===== src/rtl/multi_cycle_pkg.sv =====
// Shared opcodes, FSM states and ALU operations for the multi-cycle core.
// MULTI_CYCLE_HALT_EN adds the S_HALT state.
package multi_cycle_pkg;

    localparam logic [3:0] OP_ADD  = 4'b0000;
    localparam logic [3:0] OP_NDU  = 4'b0010;
    localparam logic [3:0] OP_LW   = 4'b0100;
    localparam logic [3:0] OP_SW   = 4'b0101;
    localparam logic [3:0] OP_BEQ  = 4'b1100;
    localparam logic [3:0] OP_JAL  = 4'b1000;
    localparam logic [3:0] OP_HALT = 4'b1111;

    typedef enum logic [2:0] {
        S_FETCH  = 3'd0,
        S_DECODE = 3'd1,
        S_EXEC   = 3'd2,
        S_MEM    = 3'd3,
`ifdef MULTI_CYCLE_HALT_EN
        S_WB     = 3'd4,
        S_HALT   = 3'd5
`else
        S_WB     = 3'd4
`endif
    } state_t;

    typedef enum logic [1:0] {
        ALU_ADD  = 2'd0,
        ALU_SUB  = 2'd1,
        ALU_NAND = 2'd2
    } alu_op_t;

endpackage


===== src/rtl/multi_cycle_alu.sv =====
// Combinational add/sub/nand datapath ALU with a zero flag.
module multi_cycle_alu
    import multi_cycle_pkg::*;
#(
    parameter int unsigned DATA_W = 16
) (
    input  alu_op_t           op,
    input  logic [DATA_W-1:0] a,
    input  logic [DATA_W-1:0] b,
    output logic [DATA_W-1:0] y,
    output logic              zero
);

    always_comb begin
        case (op)
            ALU_SUB:  y = a - b;
            ALU_NAND: y = ~(a & b);
            default:  y = a + b;
        endcase
    end

    assign zero = (y == '0);

endmodule


===== src/rtl/multi_cycle_processor.sv =====
// Multi-cycle 16-bit-ISA CPU: FETCH/DECODE/EXEC/MEM/WB over one shared ALU.
// Define MULTI_CYCLE_HALT_EN to make opcode 1111 a sticky HALT with a `halted` output.
module multi_cycle_processor
    import multi_cycle_pkg::*;
#(
    parameter int unsigned DATA_W     = 16,
    parameter int unsigned IMEM_DEPTH = 16,
    parameter int unsigned DMEM_DEPTH = 16
) (
    input  logic                          clk,
    input  logic                          rst,
    input  logic                          run,
    input  logic                          prog_we,
    input  logic [$clog2(IMEM_DEPTH)-1:0] prog_addr,
    input  logic [15:0]                   prog_data,
    input  logic [$clog2(DMEM_DEPTH)-1:0] dbg_addr,
    output logic [DATA_W-1:0]             dbg_data,
    output logic [15:0]                   pc,
    output logic [15:0]                   instr,
    output logic                          retire,
`ifdef MULTI_CYCLE_HALT_EN
    output logic                          halted,
`endif
    output logic [2:0]                    state
);

    localparam int unsigned IA = $clog2(IMEM_DEPTH);
    localparam int unsigned DA = $clog2(DMEM_DEPTH);

    state_t            state_q, state_d;
    logic [IA-1:0]     pc_q, pc_d;   // word index; byte pc is {pc_q, 1'b0}
    logic [15:0]       instr_q;
    logic [DATA_W-1:0] a_q, b_q, alu_out_q, mdr_q;

    logic [DATA_W-1:0] regs [8];
    logic [15:0]       imem [IMEM_DEPTH];
    logic [DATA_W-1:0] dmem [DMEM_DEPTH];

    logic [3:0] op;
    logic [2:0] ra, rb, rc;
    assign op = instr_q[15:12];
    assign ra = instr_q[11:9];
    assign rb = instr_q[8:6];
    assign rc = instr_q[5:3];

    logic [DATA_W-1:0] imm6_ext;
    assign imm6_ext = {{(DATA_W-6){instr_q[5]}}, instr_q[5:0]};

    // Byte offsets folded to word offsets: drop bit 0, sign-extend/truncate to IA bits.
    logic [IA-1:0] off6, off9;
    for (genvar g = 0; g < IA; g++) begin : g_off
        localparam int unsigned S6 = (g < 5) ? g + 1 : 5;
        localparam int unsigned S9 = (g < 8) ? g + 1 : 8;
        assign off6[g] = instr_q[S6];
        assign off9[g] = instr_q[S9];
    end

    logic [IA-1:0] pc_inc, pc_br, pc_jal;
    assign pc_inc = pc_q + IA'(1);
    assign pc_br  = pc_q + off6;
    assign pc_jal = pc_q + off9;

    logic [DATA_W-1:0] link;
    always_comb begin
        link         = '0;
        link[IA:0]   = {pc_inc, 1'b0};
    end

    alu_op_t           alu_op;
    logic [DATA_W-1:0] alu_b, alu_y;
    logic              alu_zero;

    always_comb begin
        alu_op = ALU_ADD;
        alu_b  = b_q;
        case (op)
            OP_NDU:       alu_op = ALU_NAND;
            OP_BEQ:       alu_op = ALU_SUB;
            OP_LW, OP_SW: alu_b  = imm6_ext;
            default:      ;
        endcase
    end

    multi_cycle_alu #(
        .DATA_W (DATA_W)
    ) u_alu (
        .op   (alu_op),
        .a    (a_q),
        .b    (alu_b),
        .y    (alu_y),
        .zero (alu_zero)
    );

    logic              instr_we, reg_we, dmem_we, retire_raw;
    logic [2:0]        reg_waddr;
    logic [DATA_W-1:0] reg_wdata;

    always_comb begin
        state_d    = state_q;
        pc_d       = pc_q;
        instr_we   = 1'b0;
        reg_we     = 1'b0;
        reg_waddr  = rc;
        reg_wdata  = alu_out_q;
        dmem_we    = 1'b0;
        retire_raw = 1'b0;
        case (state_q)
            S_FETCH: begin
                if (run) begin
                    instr_we = 1'b1;
                    state_d  = S_DECODE;
                end
            end
            S_DECODE: state_d = S_EXEC;
            S_EXEC: begin
                case (op)
                    OP_ADD, OP_NDU: state_d = S_WB;
                    OP_LW, OP_SW:   state_d = S_MEM;
                    OP_BEQ: begin
                        pc_d       = alu_zero ? pc_br : pc_inc;
                        retire_raw = 1'b1;
                        state_d    = S_FETCH;
                    end
                    OP_JAL: begin
                        reg_we     = 1'b1;
                        reg_waddr  = ra;
                        reg_wdata  = link;
                        pc_d       = pc_jal;
                        retire_raw = 1'b1;
                        state_d    = S_FETCH;
                    end
`ifdef MULTI_CYCLE_HALT_EN
                    OP_HALT: begin
                        retire_raw = 1'b1;
                        state_d    = S_HALT;
                    end
`endif
                    default: begin
                        pc_d       = pc_inc;
                        retire_raw = 1'b1;
                        state_d    = S_FETCH;
                    end
                endcase
            end
            S_MEM: begin
                if (op == OP_SW) begin
                    dmem_we    = 1'b1;
                    pc_d       = pc_inc;
                    retire_raw = 1'b1;
                    state_d    = S_FETCH;
                end else begin
                    state_d = S_WB;
                end
            end
            S_WB: begin
                reg_we     = 1'b1;
                reg_waddr  = (op == OP_LW) ? rb : rc;
                reg_wdata  = (op == OP_LW) ? mdr_q : alu_out_q;
                pc_d       = pc_inc;
                retire_raw = 1'b1;
                state_d    = S_FETCH;
            end
`ifdef MULTI_CYCLE_HALT_EN
            S_HALT: state_d = S_HALT;
`endif
            default: state_d = S_FETCH;
        endcase
    end

    always_ff @(posedge clk) begin
        if (rst) begin
            state_q   <= S_FETCH;
            pc_q      <= '0;
            instr_q   <= '0;
            a_q       <= '0;
            b_q       <= '0;
            alu_out_q <= '0;
            mdr_q     <= '0;
            for (int i = 0; i < 8; i++) begin
                regs[i] <= '0;
            end
        end else begin
            state_q <= state_d;
            pc_q    <= pc_d;
            if (instr_we) begin
                instr_q <= imem[pc_q];
            end
            if (state_q == S_DECODE) begin
                a_q <= regs[ra];
                b_q <= regs[rb];
            end
            if (state_q == S_EXEC) begin
                alu_out_q <= alu_y;
            end
            if (state_q == S_MEM) begin
                mdr_q <= dmem[alu_out_q[DA-1:0]];
            end
            if (reg_we) begin
                regs[reg_waddr] <= reg_wdata;
            end
        end
    end

    // Memories are never cleared; a store in the reset cycle is dropped.
    always_ff @(posedge clk) begin
        if (prog_we && !run) begin
            imem[prog_addr] <= prog_data;
        end
        if (dmem_we && !rst) begin
            dmem[alu_out_q[DA-1:0]] <= b_q;
        end
    end

    always_comb begin
        pc         = '0;
        pc[IA:0]   = {pc_q, 1'b0};
    end

    assign dbg_data = dmem[dbg_addr];
    assign instr    = instr_q;
    assign retire   = retire_raw & ~rst;
    assign state    = state_q;
`ifdef MULTI_CYCLE_HALT_EN
    assign halted   = (state_q == S_HALT);
`endif

endmodule


===== config.mk =====
export PLATFORM = ihp-sg13g2
export DESIGN_NAME = multi_cycle_processor
export DESIGN_NICKNAME = d
export VERILOG_FILES = /design/src/rtl/multi_cycle_pkg.sv /design/src/rtl/multi_cycle_alu.sv /design/src/rtl/multi_cycle_processor.sv
export SDC_FILE = /design/constraint.sdc
export NUM_CORES = 1
export LEC_CHECK = 0
export ABC_AREA = 1
export BUFFER_PORTS_ARGS = -buffer_cell sg13g2_buf_2
export CAP_MARGIN = 20
export CORE_ASPECT_RATIO = 2
export CORE_MARGIN = 20
export CORE_UTILIZATION = 48
export DETAILED_ROUTE_END_ITERATION = 10
export MAX_ROUTING_LAYER = Metal4
export PLACE_DENSITY = 0.77
export SETUP_SLACK_MARGIN = 0.2
export SLEW_MARGIN = 20
export SYNTH_ARGS = -nofsm -noshare
export SYNTH_HDL_FRONTEND = slang
export SYNTH_HIERARCHICAL = 1
export SYNTH_SLANG_ARGS = --single-unit

===== constraint.sdc =====
create_clock -name clk -period 3.85 [get_ports clk]
set_input_delay 1.155 -clock clk [delete_from_list [all_inputs] [get_ports clk]]
set_output_delay 1.155 -clock clk [all_outputs]
set_load 0.02 [all_outputs]

# == Word-level counts from Yosys, hierarchy flattened ==
# Memory sizes are Yosys's and may differ from the RTL's. A register that Yosys moved wholly into a read port is not among the register bits.
# Index checks and enable logic that the tools add are counted.
# word_totals
ram_bits,640
wordCells,78
input_bits,28
ff_bits,23
n_memories,3
# memory_table
memory,words,width,rd,rd_ports_with_merged_regs,write_ports,line_no,text
dmem,16,16,2,1,1,multi_cycle_processor.sv:37,logic [DATA_W-1:0] dmem [DMEM_DEPTH];
imem,16,16,1,1,1,multi_cycle_processor.sv:36,logic [15:0] imem [IMEM_DEPTH];
regs,8,16,2,2,8,multi_cycle_processor.sv:35,logic [DATA_W-1:0] regs [8];
# classes
n_eq_ne,14
n_reduce_logical,13
n_mux,37
bitwise,4
addsub,4
# ops
cell,count
$mux 16,4
$pmux 16 s2,2
$pmux 4 s3,2
$add 16x16->16,1
$and 16x16->16,1
$logic_not 16->1,1
$mux 1,16
$not 16->16,1
$reduce_or 16->1,1
$sub 16x16->16,1
$mux 3,5
$pmux 3 s2,2
$pmux 3 s4,1
$eq 4x3->1 const B,2
$eq 4x4->1 const B,2
$mux 4,2
$eq 3x2->1 const B,2
$ne 2x2->1 const B,3
$add 4x1->4 const B,1
$add 4x4->4,1
$eq 4x2->1 const B,1
$logic_not 4->1,1
$pmux 2 s2,1
$reduce_or 2->1,2
14 further kinds,16

# == Longest topological paths before layout ==
# depth
word_depth,10
ltp_mapped,42

# == Cells and area by module ==
# Netlist, hierarchy kept.
# by_module_without_submodules
mod,cells_per_inst,n_inst,area_per_inst_um2
multi_cycle_processor,4633,1,69906.2
multi_cycle_alu,234,1,2131.9

# == Worst setup path before layout ==
# No wires, ideal clock.
# synth_path
kind,input port to output port
start,input dbg_addr[2]
end,output dbg_data[2]
stages,9
t_required_ns,2.695
arrival_ns,1.998
path_slack_ns,0.697
path_cell_list,buf_2 > inv_1 > buf_2 > buf_2 > buf_1 > nand2_1 > nand3_1 > nand3_1 > a22oi_1
# synth_between
elab_chain_len,1
# synth_lines
item,line_no,text
"start, declared",multi_cycle_processor.sv:16,"input logic [$clog2(DMEM_DEPTH)-1:0] dbg_addr,"
$mem_v2 16x16,n/a,
"end, declared",multi_cycle_processor.sv:17,"output logic [DATA_W-1:0] dbg_data,"
# No other way between the ends.

# == Worst setup path after layout ==
# layout_path
start,input dbg_addr[2]
end,output dbg_data[6]
# Same word-level chain as after synthesis.

==> flow_summary.json <==
{
  "final_report_hold_violation_count": 0,
  "totalNegativeSetupSlack_ns": 0,
  "drtPass1Iterations": 7,
  "hold_path_depth": 2,
  "setup.reg_to_reg.worst_slack_ns": 0.52,
  "fin_skew_ns": 0.0144,
  "drv_fanout": 2,
  "worst_path_max_delay_cell": "sg13g2_buf_1",
  "floorplan.die.height_microns": 588,
  "cts_tree": "built",
  "final_max_slew_viol_count": 0,
  "antenna_violating_nets_post_route": 0,
  "crit-reg2reg-launch": "instr[14]$_SDFFE_PP0P_",
  "syn_avg_cell_area_sq_um": 14.8,
  "synth.distinct_cells": 34,
  "floorplan.die_area_sq_um": 185000,
  "area.growth.synth_to_final_pct": 14.6,
  "cts.reportedPaths.clkPinSlew_ns": 0.03,
  "failed_checks": "max-fanout violations",
  "worst-r2r-cell-count": 35,
  "clkSinkCount": 727,
  "timing.critical_path.cells": "buf_2, buf_1, buf_1, buf_1, o21ai_1, o21ai_1, a22oi_1, o21ai_1, buf_2",
  "drive_above_1_share": 0.0584,
  "core_region_area_sq_um": 149000,
  "cts_buffers": 108,
  "run_status": "finished with violations",
  "clock_tree.root_cell": "sg13g2_buf_16",
  "hold_path_end": "imem[0][15]$_DFFE_PP_",
  "track_usage": 0.172,
  "critical_path.endpoint_type": "primary output",
  "syn_inst": 4867,
  "metal2_length_microns": 94000,
  "post_drt_via_cell_ratio": 6.60,
  "whs_ns": 0.285,
  "critPathKind": "input pin to primary output",
  "antenna_violations_before_repair": 3,
  "clk-insertion-delay-late_ns": 0.36,
  "ctsLongestPathBuffers": 3,
  "placementRows": 144,
  "synth_top_area_frac": 0.494,
  "crit-reg2reg-capture": "pc_q[0]$_SDFFE_PP0P_",
  "ir_worst_vdd_mv": 7.31,
  "synth_largest_area_cell": "sg13g2_dfrbpq_1",
  "setup_violations": 0,
  "drc": 0,
  "worst-slew-pin-transition_ns": 0.933,
  "finalNetCount": 5933,
  "maxSlewHeadroom": 0.628,
  "cp.required_ns": 2.69,
  "initial_util": 0.484,
  "global_route_wire_length_before_repair_microns": 264000,
  "ios": 80,
  "start_kind": "input pin",
  "layout_worst_path_cycle_share": 0.922,
  "number_of_global_route_vias_before_repair": 34825,
  "synth.ff_latch_count": 727,
  "cellPowerDensity_nw_per_um2": 254,
  "synth.yosys.seq_area_share": 0.494,
  "grt_remaining_overflow": 0,
  "maxCapViolCount": 0,
  "clock.fmax_ghz": 0.282,
  "tap_cells": 0,
  "die-width_microns": 314,
  "wirelength_microns": 181000,
  "dr.first_iter.drc_count": 3718,
  "grt_max_degree": 17,
  "dr_total_vias": 39052,
  "worst_ep_arrival_time_ns": 2.39,
  "hold_path_startpoint": "imem[0][15]$_DFFE_PP_",
  "hold_path.class": "flip-flop to flip-flop",
  "detailroute.wirelength.metal4_microns": 27800,
  "port_buffers": 67,
  "detailed_place_hpwl_microns": 143000,
  "final.min_clock_period_ns": 3.55,
  "cts-htree-levels": 4,
  "static-leakage-power_nw": 4550,
  "critPathMaxFanout": 8,
  "synthesis.yosys.warnings": 4,
  "avgRoutedWirePerCell_microns": 30.6,
  "cpPeakStageDelay_ns": 0.20,
  "metal3WireLength_microns": 59000,
  "synthTopCellsByArea": "sg13g2_dfrbpq_1 49%, sg13g2_o21ai_1 11%, sg13g2_nand2_1 9.3%",
  "gpl.final_weighted_congestion": 0.732,
  "mapped_cell_area_sq_um": 72000,
  "rsz0062_at_grt": "true"
}
==> final cells by class <==
| cell class | count | area [sq um] |
|---|---|---|
| clock buffers | 113 | 5130 |
| fillers | 8273 | 66400 |
| clock inverters | 1 | 5.44 |
| tie cells | 739 | 5360 |
| repair buffers | 673 | 5180 |
| multi-input cells | 3383 | 29700 |
| flip-flops and latches | 727 | 35600 |
| diodes | 6 | 32.7 |
| inverters | 273 | 1580 |
==> cells in the mapped netlist <==
master and number:
sg13g2_nand2_1 924, sg13g2_o21ai_1 846, sg13g2_dfrbpq_1 727, sg13g2_nand3_1 569, sg13g2_a21oi_1 436, sg13g2_buf_1 266
sg13g2_inv_1 256, sg13g2_a22oi_1 166, sg13g2_nand2b_1 161, sg13g2_buf_2 116, sg13g2_nand2_2 67, sg13g2_nor2_1 66
sg13g2_buf_8 58, sg13g2_buf_4 34, sg13g2_nor3_1 33, sg13g2_and2_1 25, sg13g2_xnor2_1 22, sg13g2_nor2b_1 17
sg13g2_nor2_2 15, sg13g2_inv_2 9, sg13g2_buf_16 8, sg13g2_xor2_1 8, sg13g2_a21o_1 5, sg13g2_a21oi_2 5
sg13g2_and3_1 5, sg13g2_inv_4 4, sg13g2_inv_8 4, sg13g2_nand2b_2 4, sg13g2_nand3b_1 3, sg13g2_nor3_2 3
sg13g2_nor2b_2 2, sg13g2_or2_1 1, sg13g2_tiehi 1, sg13g2_tielo 1
==> critical path, delay by kind of cell <==
| family | cells | cell delay (ns) |
|---|---|---|
| AOI/OAI and AO/OA | 4 | 0.41 |
| buffers and inverters | 5 | 0.84 |
==> state kept, by name (all words and copies together), names as in the netlist <==
| name | count |
|---|---|
| instr | 16 |
| b_q | 16 |
| alu_out_q | 16 |
| pc_q | 4 |
| mdr_q | 16 |
| a_q | 16 |
| state | 3 |
| dmem | 256 |
| imem | 256 |
| regs | 128 |
==> per-stage QoR <==
stage	setup slack (ns)	util	power [W]	instance area (sq um)	instances
finish	0.301	0.554	0.0209	82600	5915
global route	0.159	0.554	0.0216	82500	5909
CTS	0.283	0.554	0.0209	82500	5908
detailed placement	0.285	0.519	0.0144	77300	5794
global placement	0.252	0.519	0.0143	77300	5794
floorplan	0.697	-	0.0134	77400	5604
==> layer usage <==
metal | track usage | part of all wire
Metal2 | 0.350 | 0.52
Metal3 | 0.141 | 0.33
Metal4 | 0.0325 | 0.15
Metal5 | - | 0
==> cell usage in the layout (no fill, tap or decap), types with 4 or more instances in the layout <==
master / synthesis / layout
sg13g2_nor2b_1: 17 / 15
sg13g2_nor2_1: 66 / 64
sg13g2_and3_1: 5 / 5
sg13g2_buf_2: 116 / 98
sg13g2_nand3_1: 569 / 569
sg13g2_nand2_2: 67 / 68
sg13g2_nor2b_2: 2 / 4
sg13g2_xor2_1: 8 / 8
sg13g2_inv_8: 4 / 4
sg13g2_dfrbpq_1: 727 / 725
sg13g2_buf_4: 34 / 10
sg13g2_xnor2_1: 22 / 22
sg13g2_nand2b_2: 4 / 4
sg13g2_inv_4: 4 / 4
sg13g2_buf_16: 8 / 113
sg13g2_tielo: 1 / 12
sg13g2_antennanp: 0 / 6
sg13g2_nand2b_1: 161 / 161
sg13g2_and2_1: 25 / 25
sg13g2_nor3_1: 33 / 33
sg13g2_inv_2: 9 / 10
sg13g2_a22oi_1: 166 / 166
sg13g2_nor2_2: 15 / 17
sg13g2_tiehi: 1 / 727
sg13g2_o21ai_1: 846 / 846
sg13g2_a21o_1: 5 / 5
sg13g2_buf_1: 266 / 562
sg13g2_a21oi_2: 5 / 5
sg13g2_a21oi_1: 436 / 436
sg13g2_nand2_1: 924 / 923
sg13g2_inv_1: 256 / 256
==> where the power goes <==
part           internal, W  total (W)  switching (W)
registers           0.0110     0.0113       0.000252
clock network      0.00426    0.00655        0.00229
logic              0.00100    0.00310        0.00209
total               0.0163     0.0209        0.00463
==> logic make-up (layout without fill, tap and decap cells) <==
| kind of cell | after synthesis | in the layout | synth area share |
|---|---|---|---|
| buffers and inverters | 755 | 1060 | 0.0941 |
| and+or+nand+nor | 1895 | 1895 | 0.217 |
| AOI/OAI and AO/OA | 1458 | 1458 | 0.188 |
| other | 2 | 745 | 0.000201 |
| DFF | 727 | 727 | 0.494 |
| xor gates and xnor gates | 30 | 30 | 0.00604 |
==> how the worst max path moves through the flow <==
stage	start	endpoint	slack, ns	cells after the start
finish	dbg_addr[2]	dbg_data[6]	0.30	9
global route	instr[14]$_SDFFE_PP0P_	pc_q[0]$_SDFFE_PP0P_	0.16	34
CTS	dbg_addr[2]	dbg_data[14]	0.28	10
detailed placement	dbg_addr[2]	dbg_data[14]	0.28	10
global placement	dbg_addr[2]	dbg_data[9]	0.25	10
floorplan	dbg_addr[2]	dbg_data[2]	0.70	9
==> repair_timing <==
| action | in CTS | in global routing |
|---|---|---|
| gates resized for setup | 0 | 15 |
| setup buffers | 0 | 1 |
| endpoints found under the setup margin | 0 | 7 |
| hold buffers | 0 | 0 |
(Power assumes the default switching activity.)
